**config.mk**
```make
export PLATFORM = ihp-sg13g2
export DESIGN_NAME = pipelined_adder
export DESIGN_NICKNAME = d
export VERILOG_FILES = /design/src/rtl/pipelined_adder.sv
export SDC_FILE = /design/constraint.sdc
export NUM_CORES = 1
export LEC_CHECK = 0
export CAP_MARGIN = 20
export CORE_MARGIN = 20
export CORE_UTILIZATION = 55
export CTS_CLUSTER_DIAMETER = 200
export DETAILED_ROUTE_END_ITERATION = 10
export DONT_BUFFER_PORTS = 1
export MAX_ROUTING_LAYER = Metal4
export PLACE_DENSITY = 0.79
export SYNTH_ARGS = -nofsm -noshare
export SYNTH_HDL_FRONTEND = slang
export SYNTH_SLANG_ARGS = --single-unit
```
**constraint.sdc**
```tcl
create_clock -name clk -period 2.4 [get_ports clk]
set_input_delay 0 -clock clk [delete_from_list [all_inputs] [get_ports clk]]
set_output_delay 0 -clock clk [all_outputs]
set_load 0.005 [all_outputs]
```
**src/rtl/pipelined_adder.sv**
```systemverilog
// pipelined_adder: WIDTH-bit add/subtract split into STAGES equal slices.
// Each stage adds one slice, registers its carry, and carries the operand bits
// that later slices still need. Valid/ready handshake on both ends; a stage
// moves forward whenever the stage after it can take its contents.
`timescale 1ns/1ps

module pipelined_adder #(
    parameter int WIDTH  = 32,
    parameter int STAGES = 4
) (
    input  logic             clk,
    input  logic             rst_n,
    input  logic             in_valid,
    output logic             in_ready,
    input  logic [WIDTH-1:0] in_a,
    input  logic [WIDTH-1:0] in_b,
    input  logic             in_cin,
    input  logic             in_sub,
    output logic             out_valid,
    input  logic             out_ready,
    output logic [WIDTH-1:0] out_sum,
    output logic             out_cout,
    output logic             out_ovf
);

    localparam int S    = WIDTH / STAGES;
    localparam int LAST = STAGES - 1;

    generate
        if ((STAGES < 1) || (STAGES > WIDTH) || ((WIDTH % STAGES) != 0)) begin : g_bad_params
            $error("pipelined_adder: WIDTH must be a multiple of STAGES, with 1 <= STAGES <= WIDTH");
        end
    endgenerate

    // Per-stage registers. Index k holds the state of pipeline stage k+1.
    logic [STAGES-1:0] v_q;
    logic [STAGES-1:0] c_q;
    logic [WIDTH-1:0]  sum_q [STAGES];
    logic [WIDTH-1:0]  a_q   [STAGES];
    logic [WIDTH-1:0]  b_q   [STAGES];
    logic              msbc_q;   // carry into bit WIDTH-1, captured by the final stage
    logic              run_q;    // low until the first clock after reset release

    // Per-stage inputs and next-state values.
    logic [STAGES-1:0] stage_rdy;
    logic [STAGES-1:0] src_v;
    logic [STAGES-1:0] src_c;
    logic [WIDTH-1:0]  src_a   [STAGES];
    logic [WIDTH-1:0]  src_b   [STAGES];
    logic [WIDTH-1:0]  src_sum [STAGES];
    logic [WIDTH-1:0]  nxt_sum [STAGES];
    logic [STAGES-1:0] nxt_c;
    logic              nxt_msbc;

    // Ready chain: a stage can advance unless it and every stage after it are
    // full while the consumer stalls. Written as a scan over the valid flags
    // so no ready bit depends on another ready bit.
    always_comb begin
        logic full_tail;
        full_tail = 1'b1;
        stage_rdy = '0;
        for (int unsigned i = 0; i < STAGES; i++) begin
            full_tail            = full_tail & v_q[LAST - i];
            stage_rdy[LAST - i]  = out_ready | ~full_tail;
        end
    end

    // Select what each stage would load: the input port for stage 1, the
    // previous stage's registers otherwise. Subtraction becomes A + ~B + 1 here.
    always_comb begin
        for (int unsigned k = 0; k < STAGES; k++) begin
            src_v[k]   = 1'b0;
            src_c[k]   = 1'b0;
            src_a[k]   = '0;
            src_b[k]   = '0;
            src_sum[k] = '0;
        end
        src_v[0]   = in_valid & run_q;
        src_a[0]   = in_a;
        src_b[0]   = in_sub ? ~in_b : in_b;
        src_c[0]   = in_sub | in_cin;
        src_sum[0] = '0;
        for (int unsigned k = 1; k < STAGES; k++) begin
            src_v[k]   = v_q[k-1];
            src_a[k]   = a_q[k-1];
            src_b[k]   = b_q[k-1];
            src_c[k]   = c_q[k-1];
            src_sum[k] = sum_q[k-1];
        end
    end

    // Slice adders: stage k+1 adds operand bits [k*S +: S] with the carry from
    // the stage before it and merges the result into the partial sum.
    always_comb begin
        logic [S:0] slice;
        slice    = '0;
        nxt_msbc = 1'b0;
        for (int unsigned k = 0; k < STAGES; k++) begin
            slice = {1'b0, src_a[k][k*S +: S]}
                  + {1'b0, src_b[k][k*S +: S]}
                  + {{S{1'b0}}, src_c[k]};
            nxt_sum[k]             = src_sum[k];
            nxt_sum[k][k*S +: S]   = slice[S-1:0];
            nxt_c[k]               = slice[S];
            if (k == LAST) begin
                // Sum bit = a ^ b ^ carry_in, so the carry into the MSB falls out
                // of the MSB sum bit and the two operand MSBs.
                nxt_msbc = slice[S-1] ^ src_a[k][WIDTH-1] ^ src_b[k][WIDTH-1];
            end
        end
    end

    // Pipeline registers: a ready stage takes its source valid flag, and its
    // data only when that source is valid; a stalled stage holds everything.
    always_ff @(posedge clk or negedge rst_n) begin
        if (!rst_n) begin
            run_q  <= 1'b0;
            v_q    <= '0;
            c_q    <= '0;
            msbc_q <= 1'b0;
            for (int unsigned k = 0; k < STAGES; k++) begin
                sum_q[k] <= '0;
                a_q[k]   <= '0;
                b_q[k]   <= '0;
            end
        end else begin
            run_q <= 1'b1;
            for (int unsigned k = 0; k < STAGES; k++) begin
                if (stage_rdy[k]) begin
                    v_q[k] <= src_v[k];
                    if (src_v[k]) begin
                        sum_q[k] <= nxt_sum[k];
                        c_q[k]   <= nxt_c[k];
                        if (k != LAST) begin
                            a_q[k] <= src_a[k];
                            b_q[k] <= src_b[k];
                        end
                    end
                end
            end
            if (stage_rdy[LAST] && src_v[LAST]) begin
                msbc_q <= nxt_msbc;
            end
        end
    end

    assign in_ready  = stage_rdy[0] & run_q;
    assign out_valid = v_q[LAST];
    assign out_sum   = sum_q[LAST];
    assign out_cout  = c_q[LAST];
    assign out_ovf   = msbc_q ^ c_q[LAST];

endmodule

```
Yosys cells after proc, flatten, opt, wreduce, memory -nomap -nowiden --
Index checks and enable logic that the tools add are counted.
Operators by class: $lt $le $gt $ge 0, bitwise gates (word level) 18, multiply operators 0, equality and inequality tests 0, shift operators 0, muxes and demuxes 1, add/sub/neg operators 8, divide/modulo/power cells 0, reduce and logical (&&, ||, !) cells 5
Operator list (count):
- $add A8 B8 Y9 | 4
- $add A9 B1 Y9 | 4
- $mux W32 | 1
- $not A32 Y32 | 1
- $reduce_and A2 Y1 | 4
- $and A1 B1 Y1 | 5
- $or A1 B1 Y1 | 5
- $not A1 Y1 | 4
- $xor A1 B1 Y1 | 3
- $logic_and A1 B1 Y1 | 1
Word-level totals: bits in latches 0, register bits after elaboration 282, memories kept 0, output and inout port bits 36, memory bits (read-only) 0, RAM bits 0

Depth between registers and ports, before layout --
Gate-level depths: netlist of the first run.
word-level depth 6, mapped depth 9, depth with buffers taken out 7

Worst setup path after synthesis of the first run --
No wires, ideal clock.
path type register to register, start point reg b_q[56] (netlist bit), end point reg sum_q, in the netlist out_sum[31], slack 1081 ps, period minus slack after synthesis 1319 ps, arrival 1191 ps, cell stages (with the launch flop) 9, buffers on the path 1, cells stage by stage dfrbpq_1 -> o21ai_1 -> a22oi_1 -> or4_1 -> buf_2 -> a221oi_1 -> nor2_1 -> xnor2_1 -> o21ai_1
Between the ends: longest elaborated chain between the ends 2
RTL lines:
- from (decl) | line 40 | logic [WIDTH-1:0] b_q [STAGES];
- from (signal, indexed assignment) | line 136 | b_q[k] <= src_b[k];
- $add A8 B8 Y9 | line 100 | + {1'b0, src_b[k][k*S +: S]}
- $add A9 B1 Y9 | line 101 | + {{S{1'b0}}, src_c[k]};
- to (signal, indexed assignment) | line 132 | sum_q[k] <= nxt_sum[k];
- to (decl) | line 38 | logic [WIDTH-1:0] sum_q [STAGES];
No other way between the ends. A chain may end at the register's enable or synchronous reset.

Final worst setup path of the first run --
start point reg v_q[3], end point reg c_q[0]
Between the ends: longest elaborated chain between the ends 6
RTL lines:
- from (decl) | line 36 | logic [STAGES-1:0] v_q;
- from (signal, indexed assignment) | line 130 | v_q[k] <= src_v[k];
- $and A1 B1 Y1 (3 in a row) | line 63 | full_tail = full_tail & v_q[LAST - i];
- $not A1 Y1 | line 64 | stage_rdy[LAST - i] = out_ready | ~full_tail;
- $or A1 B1 Y1 | line 64
- $reduce_and A2 Y1 (no source line)
- to (signal, indexed assignment) | line 133 | c_q[k] <= nxt_c[k];
- to (decl) | line 37 | logic [STAGES-1:0] c_q;
No other way between the ends.

==> summary.md, run 1 <==
| Metric | Value |
|---|---|
| CP required | 2.65 ns |
| Post-synth net total | just over 900 |
| Fraction of layout cells with a size suffix above 1 | about 5.8% |
| Final GP Congestion | about 0.66 |
| CP delay by family, top | buffers and inverters |
| Outcome | complete, but fails checks |
| Worst-path cell chain | nand3b_1 > buf_4 > nor2_1 > a21oi_1 > and2_1 > buf_1 > nand3_1 > dlygate4sd3_1 > nand4_1 > dlygate4sd3_1 |
| Worst VDD drop | between 0.008 and 0.009 V |
| Initial antenna violation count | 0 |
| Power per Cell Area | between 500 and 600 nW/um^2 |
| Metal2 wire length | about 15000 um |
| Synth cell types | 30 |
| # port buffers | 0 |
| Synth Warn # | 1 |
| Clock slew at reported path FFs | ~0.03 ns |
| Most frequent cells in the layout | dfrbpq_1 (186), mux2_1 (115), nand2_1 (114) |
| Drt pass-1 iters | 4 |
| WL Metal4 | 518 um |
| Die Height | 212.3 um |
| Reg area | around 9100 sq um |
| # Taps | 0 |
| Area Overhead vs Synth | 19.30% |
| # rows | 44 |
| Post-route non-filler standard cell count | between 900 and 1000 |
| Crit path max fanout | 8 |
| Type of origin of the critical path | register |
| Fmax | about 460 MHz |
| Area of the multi-input gates | 6606 sq um |
| Hold slack | -0.09318 ns |
| Core ar. | about 29000 sq um |
| CP dominant cell by count | dlygate4sd3_1 |
| Worst-Skew Late Latency | between 0.3 and 0.4 ns |
| Gr usage total | ~11% |
| Clk sink count | roughly 190 |
| Die ar. | about 45000 sq um |
| Crit-path max cell delay | around 0.39 ns |
| RSZ-0062 raised after global routing | false |
| Initial cell density of the core | 57.16% |
| Finish-stage setup viols | 0 |
| Resize count post-CTS | 0 |
| Vias | 6149 |
| GR Overflow Total | 0 |
| CTS root buf | buf_8 |
| Total clock buffers created by CTS | 49 |
| Syn avg cell area | slightly below 20 sq um |
| Setup TNS | 0 ns |
| Vias in the first global route | 6346 |
| Max-slew violations | 0 |
| Final period utilization | roughly nine tenths |
| Buf/Inv on CP | 4 |
| DRC errors left | 0 |
| Dpl cells | roughly 800 |
| Final Net Count | about 1100 |
| Routed WL | between 20000 and 30000 um |
| DR WL Metal3 | around 12000 um |
| Flop-to-flop setup slack | between 0.2 and 0.25 ns |
| Top sig layer | Metal4 |
| WL per Instance | approximately 28 um |
| Core Util, Final | 68.19% |
| Fillers | about 1200 |
| Max_cap viols | 0 |
| Flops & latches, synth | about 190 |
| Post-detail-place hpwl | approximately 18000 um |
| Mapped Cells | 840 |
| Antenna diodes | 0 |
| CTS max path bufs | 3 |
| Tmin final | 2.173 ns |
| Post-Syn Area | between 15000 and 20000 sq um |
| Starting DRT DRC Count | 330 |
| Top FF cell, synth | dfrbpq_1 |
| Sequential share of the synthesized area | 55.78% |
| CP Capture Type | register |
| Number of max-fanout violations in the final report | 6 |
| Clk_skew | between 0.007 and 0.008 ns |
| Post-route ant nets | 0 |
| Relative slew margins | between 80 and 90% |
| IO Count | about 110 |
| CTS tree | built |
| Leakage | 738.6 nW |
| Worst hold path class | input pin to asynchronous set/reset pin |
| H-Tree Depth | 5 |
| Via-to-Cell Ratio | roughly 6.2 |
| Die W | 212.3 um |
| Final hold viol count | just under 80 |
| Slew @ Worst Pin | roughly 0.44 ns |
| Critical path's slowest cell | dlygate4sd3_1 |
| Setup CP Type | register to register |
| First-pass GRT wire length | between 40000 and 50000 um |
| Violations in the final reports | hold timing, fanout limit |
| Most common cell after layout, fill and taps aside | dfrbpq_1 |
| WP data arrival | 2.42 ns |
| Largest net degree at the start of global routing | between 150 and 200 |
[report_power, final]
group	switching, mW	total, mW	internal, mW
combinational	0.675	1.59	0.920
clock	0.944	2.93	1.98
sequential	0.483	5.95	5.47
[per-layer routing]
metal / track usage (%) / vias to the layer above
Metal1: - / 3317
Metal3: 12.60 / 103
Metal5: - / -
Metal2: 20.19 / 2729
Metal4: 0 / 0
[state kept, by name, summed over array words and instances, names as in the netlist]
name and count:
a_q 48, b_q 48, c_q 4, msbc_q 1, nxt_sum 48, out_sum 32
run_q 1, v_q 4
[metrics by stage]
step           hold slack (ns)  cell area (sq um)  power [mW]  setup slack [ns]
6_report              -0.09318              19490       10.48            0.2273
3_5_place_dp            0.1147              16160       7.367            0.6696
5_1_grt              -0.008805              19490       10.92           0.05989
4_1_cts                -0.1740              19310       10.47           0.09126
2_1_floorplan          0.09557              16340       7.036             1.081
3_3_place_gp            0.1002              16160       7.299            0.7037
[worst paths after layout]
kind	start	end	cells past startpoint
hold reg to reg	nxt_sum[67]	nxt_sum[67]	2
max in group asynchronous	rst_n	out_sum[2]	1
hold / removal	rst_n	a_q[122]	1
setup reg to reg	v_q[3]	c_q[0]	10
min in group clk	in_sub	nxt_sum[66]	4
setup / recovery	v_q[3]	c_q[0]	10
[cell type report]
class                      count  area share [%]
clock buffer                  49           7.717
clock inverter                 6          0.1676
timing repair buffer         148           10.76
multi-input combinational    571           33.89
sequential                   186           46.75
inverter                      24          0.6703
tie                            1         0.03724
[Yosys cell counts (5+ instances only)]
cell type	n	share of area, %
nor3_1	11	0.61
and2_1	8	0.44
mux2_1	115	13
buf_1	41	1.8
xnor2_1	61	5.4
o21ai_1	100	5.6
a21oi_1	31	1.7
a221oi_1	9	0.80
dfrbpq_1	186	56
xor2_1	26	2.3
buf_2	15	0.83
a21o_1	7	0.54
nand2b_1	9	0.50
inv_1	24	0.80
nand3_1	21	1.2
nor2b_1	5	0.28
a22oi_1	8	0.53
or4_1	5	0.44
nand2_1	114	5.1
nor2_1	24	1.1
[cells by family (layout without fill, tap and decap cells)]
family,count (synthesis),in the layout,share of synthesized area [%]
other,1,1,0.04443
xor gates and xnor gates,87,87,7.730
buffers and inverters,82,227,3.743
and+or+nand+nor,214,214,10.78
AOI/OAI and AO/OA,155,155,9.150
DFF,186,186,55.78
muxes,115,115,12.77
[repair_timing]
item	4_1_cts	5_1_grt
setup buffers	0	2
hold buffers	99	6
hold endpoints to repair	250	75
endpoints found under the setup margin	0	1
(Power assumes the default switching activity.)
==> inputs of run 2 (changes only) <==
- CTS_BUF_LIST: unset -> sg13g2_buf_4
==> summary.md, run 2 (synthesis gave the netlist of run 1 again) <==
| Metric | Value |
|---|---|
| Crit path max fanout | 8 |
| Antenna diodes | 0 |
| RSZ-0062 raised after global routing | false |
| # rows | 44 |
| Setup CP Type | register to register |
| CTS tree | built |
| Fmax | around 460 MHz |
| H-Tree Depth | 5 |
| HP Start | in_a[3] |
| Relative slew margins | 81.32% |
| Drt pass-1 iters | 4 |
| Gr usage total | between 10% and 20% |
| Die Height | 212.3 um |
| Final GP Congestion | 0.6586 |
| Max-slew violations | 0 |
| CTS root buf | buf_4 |
| Worst-Skew Late Latency | about 0.4 ns |
| Initial antenna violation count | 0 |
| Final hold viol count | 0 |
| CP Capture Type | register |
| Number of max-fanout violations in the final report | 4 |
| Resize count post-CTS | 0 |
| Post-detail-place hpwl | about 18000 um |
| Clk pwr share | 16.4% |
| Flop-to-flop setup slack | ~0.24 ns |
| Reg power frac | between 60% and 70% |
| Slew @ Worst Pin | between 0.4 and 0.5 ns |
| Switch share | between 20% and 30% |
| Hold Path Cell Cnt | 5 |
| Worst Setup SP | v_q[3] |
| Leakage | approximately 750 nW |
| Die W | between 200 and 250 um |
| IO Count | between 100 and 150 |
| WL per Instance | around 27 um |
| Max_cap viols | 0 |
| Worst VDD drop | 0.005129 V |
| Outcome | complete, but fails checks |
| Post-route ant nets | 0 |
| Final period utilization | 90.11% |
| Clock slew at reported path FFs | 0.04 ns |
| Most common cell after layout, fill and taps aside | dfrbpq_1 |
| CP required | roughly 2.7 ns |
| Tmin final | ~2.2 ns |
| Worst Reg-to-Reg Cells | 10 |
| Internal power component | 7.146 mW |
| Total clock buffers created by CTS | just under 50 |
| Area Overhead vs Synth | 15.54% |
| Hold EP | nxt_sum[67] |
| GR Overflow Total | 0 |
| Hold slack | about 0.03 ns |
| Largest net degree at the start of global routing | roughly 190 |
| Via-to-Cell Ratio | roughly 6.2 |
| DRC errors left | 0 |
| CTS max path bufs | 3 |
| Starting DRT DRC Count | about 360 |
| Worst hold path class | input pin to register |
| Power per Cell Area | roughly 480 nW/um^2 |
| Clk_skew | 0.01402 ns |
| Vias | between 6000 and 7000 |
| Finish-stage setup viols | 0 |
| FF-to-FF Start | v_q[3] |
| Sw power | roughly 1.9 mW |
| Fraction of layout cells with a size suffix above 1 | under 10% |
| Most frequent cells in the layout | dfrbpq_1 (186), mux2_1 (115), nand2_1 (114) |
| Core ar. | 28580 sq um |
| Setup TNS | 0 ns |
| # port buffers | 0 |
| Initial cell density of the core | 57.16% |
| # Taps | 0 |
| Type of origin of the critical path | register |
| R2R Path End | c_q[0] |
| Routed WL | roughly 27000 um |
| WP data arrival | 2.45 ns |
| Violations in the final reports | fanout limit |
| First-pass GRT wire length | roughly 42000 um |
| Vias in the first global route | between 6000 and 7000 |
| Logic pwr share | approximately 18% |
| Die ar. | between 40000 and 50000 sq um |
| Clk sink count | around 190 |
| Final Net Count | about 1100 |
run 2: changes by cell type in the layout (fill, tap and decap cells not counted):
cell | before | now
buf_4 | 1 | 50
buf_8 | 33 | 0
buf_16 | 18 | 2
dlygate4sd3_1 | 103 | 113
buf_1 | 39 | 41
run 2: final cells by class:
| class | instances | area [sq um] |
|---|---|---|
| clock buffer | 49 | 711.2 |
| multi-input combinational | 571 | 6606 |
| timing repair buffer | 160 | 2275 |
| sequential | 186 | 9112 |
| fill | 1302 | 9705 |
| clock inverter | 6 | 32.66 |
| inverter | 24 | 130.6 |
| tie | 1 | 7.258 |
run 2: through the flow:
| stage | utilization, % | setup slack [ns] | power [mW] | cells | instance area (sq um) |
|---|---|---|---|---|---|
| global route | 66.04 | 0.04312 | 9.452 | 997 | 18880 |
| global placement | 56.54 | 0.7037 | 7.299 | 823 | 16160 |
| floorplan | - | 1.081 | 7.036 | 840 | 16340 |
| detailed placement | 56.54 | 0.6696 | 7.367 | 823 | 16160 |
| finish | 66.04 | 0.2373 | 9.023 | 997 | 18880 |
| CTS | 65.48 | 0.08702 | 9.013 | 989 | 18720 |
run 2: routing by layer:
layer	GRT usage [%]	vias up	routed length, um
Metal5	-	-	0
Metal4	0	0	612
Metal3	12.44	110	11890
Metal2	20.46	2760	14660
Metal1	-	3333	-
run 2: power by group through the flow:
stage	sequential (mW)	clock (mW)	combinational (mW)
floorplan	5.76	0	1.27
global placement	5.98	0	1.31
detailed placement	6.00	0	1.36
CTS	5.96	1.50	1.55
global route	6.04	1.63	1.78
finish	5.93	1.48	1.61
run 2: how the worst max path moves through the flow:
stage | end | slack [ns] | cells after the start
2_1_floorplan | out_sum[31] | 1.08 | 8
3_3_place_gp | b_q[118] | 0.70 | 9
3_5_place_dp | b_q[118] | 0.67 | 9
4_1_cts | c_q[0] | 0.09 | 9
5_1_grt | c_q[0] | 0.04 | 10
6_report | c_q[0] | 0.24 | 10
run 2: repair_timing:
item,4_1_cts,5_1_grt
endpoints found under the setup margin,0,1
hold buffers,111,4
hold endpoints to repair,250,73
setup buffers,0,2
run 2: worst max-delay path, stage by stage (launching register included):
cell and delay, ns:
dfrbpq_1 0.22, nand3b_1 0.10, buf_4 0.10, nor2_1 0.12
a21oi_1 0.20, and2_1 0.24, buf_1 0.15, nand3_1 0.05
dlygate4sd3_1 0.37, nand4_1 0.10, dlygate4sd3_1 0.39
==> inputs of run 3 (changes only) <==
- MAX_ROUTING_LAYER: Metal4 -> unset
==> summary.md, run 3 (synthesis gave the netlist of run 1 again) <==
| Metric | Value |
|---|---|
| CTS max path bufs | 3 |
| Antenna diodes | 0 |
| Final GP Congestion | between 0.5 and 0.6 |
| Post-route cell area | ~19000 sq um |
| Most frequent cells in the layout | dfrbpq_1 (186), mux2_1 (115), nand2_1 (114) |
| Clk_skew | about 0.016 ns |
| Routed WL | around 27000 um |
| Core ar. | approximately 29000 sq um |
| Drt pass-1 iters | 4 |
| CP Capture Type | register |
| WP data arrival | approximately 2.5 ns |
| CTS root buf | buf_4 |
| Tmin final | approximately 2.2 ns |
| Violations in the final reports | fanout limit |
| Area of the multi-input gates | approximately 6600 sq um |
| Via-to-Cell Ratio | 6.283 |
| Final period utilization | between 90 and 100% |
| Fraction of layout cells with a size suffix above 1 | 5.717% |
| Setup CP Type | register to register |
| Area Overhead vs Synth | 15.54% |
| Starting DRT DRC Count | 342 |
| Slew @ Worst Pin | between 0.5 and 0.6 ns |
| Initial cell density of the core | 57.16% |
| Final worst slack | 0.2350 ns |
| Post-route ant nets | 0 |
| CTS tree | built |
| GR Overflow Total | 0 |
| First-pass GRT wire length | between 40000 and 50000 um |
| Post-detail-place hpwl | ~18000 um |
| Type of origin of the critical path | register |
| Max_cap viols | 0 |
| Total clock buffers created by CTS | 49 |
| Die W | 212.3 um |
| IO Count | 106 |
| Clk sink count | roughly 190 |
| Die Height | 212.3 um |
| Placed cell areas | about 16000 sq um |
| Worst VDD drop | ~0.0052 V |
| WL Metal4 | 566 um |
| Largest net degree at the start of global routing | ~190 |
| Tot Pwr | between 9 and 10 mW |
| Fmax | ~460 MHz |
| # port buffers | 0 |
| DRC errors left | 0 |
| Die ar. | roughly 45000 sq um |
| Dpl ws | between 0.6 and 0.7 ns |
| Final Net Count | ~1100 |
| Relative slew margins | about three quarters |
| Vias | 6264 |
| Gr usage total | under 10% |
| Initial antenna violation count | 0 |
| H-Tree Depth | 5 |
| Metal2 wire length | about 14000 um |
| Fillers | between 1000 and 1500 |
| Vias in the first global route | between 6000 and 7000 |
| Worst hold path class | input pin to register |
| RSZ-0062 raised after global routing | false |
| Flop-to-flop setup slack | between 0.2 and 0.25 ns |
| Top sig layer | Metal4 |
| Max-slew violations | 0 |
| CP required | roughly 2.7 ns |
| Clock slew at reported path FFs | approximately 0.040 ns |
| Finish-stage setup viols | 0 |
| Final hold viol count | 0 |
| Most common cell after layout, fill and taps aside | dfrbpq_1 |
| Setup TNS | 0 ns |
| WL per Instance | between 20 and 30 um |
| Reg area | ~9000 sq um |
| Crit path max fanout | 8 |
| # Taps | 0 |
| Leakage | 751.5 nW |
| # rows | 44 |
| Worst-Skew Late Latency | around 0.40 ns |
| DR WL Metal3 | 11860 um |
| Outcome | complete, but fails checks |
| Number of max-fanout violations in the final report | 4 |
| Power per Cell Area | 478.1 nW/um^2 |
run 3: cell counts in the layout (fill, tap and decap cells not counted):
No cell type changed its count.
run 3: worst max-delay path, cell delays in order (launching register included):
cell,delay [ns]
dfrbpq_1,0.22
nand3b_1,0.10
buf_4,0.10
nor2_1,0.12
a21oi_1,0.20
and2_1,0.23
buf_1,0.15
nand3_1,0.05
dlygate4sd3_1,0.38
nand4_1,0.09
dlygate4sd3_1,0.39
run 3: timing repair:
action / CTS / global route
setup buffers: 0 / 2
endpoints found under the hold margin: 250 / 76
hold buffers: 111 / 4
resized for setup: 0 / 0
setup endpoints to repair: 0 / 1
run 3: power breakdown:
group          switching (mW)  internal (mW)  total (mW)
combinational           0.673          0.939        1.61
sequential              0.478           5.45        5.93
clock                   0.727          0.755        1.48
total                    1.88           7.15        9.02
run 3: final cells by class:
| type | instances | share of cell area, % |
|---|---|---|
| Multi-Input combinational cell | 571 | 35.00 |
| Inverter | 24 | 0.6921 |
| Clock inverter | 6 | 0.1730 |
| Tie cell | 1 | 0.03845 |
| Sequential cell | 186 | 48.27 |
| Clock buffer | 49 | 3.768 |
| Timing Repair Buffer | 160 | 12.05 |
run 3: metrics by stage:
step	instances	hold slack [ns]	utilization [%]
2_1_floorplan	840	0.09557	-
3_3_place_gp	823	0.1002	56.54
3_5_place_dp	823	0.1147	56.54
4_1_cts	989	-0.2019	65.48
5_1_grt	997	0.02391	66.04
6_report	997	0.02828	66.04
run 3: worst paths after layout:
| check | start | depth (start not counted) | end |
|---|---|---|---|
| worst max-delay path | v_q[3] | 10 | c_q[0] |
| worst min-delay path | in_a[3] | 5 | nxt_sum[67] |
| worst max register to register | v_q[3] | 10 | c_q[0] |
| worst min register to register | b_q[95] | 2 | b_q[63] |
| max in group asynchronous | rst_n | 4 | out_sum[21] |
| min in group asynchronous | rst_n | 2 | nxt_sum[45] |
run 3: metal layers:
metal | vias to the layer above | global-route usage [%]
Metal2 | 2834 | 20.42
Metal1 | 3330 | -
Metal3 | 100 | 12.42
Metal5 | - | 0
Metal4 | 0 | 0
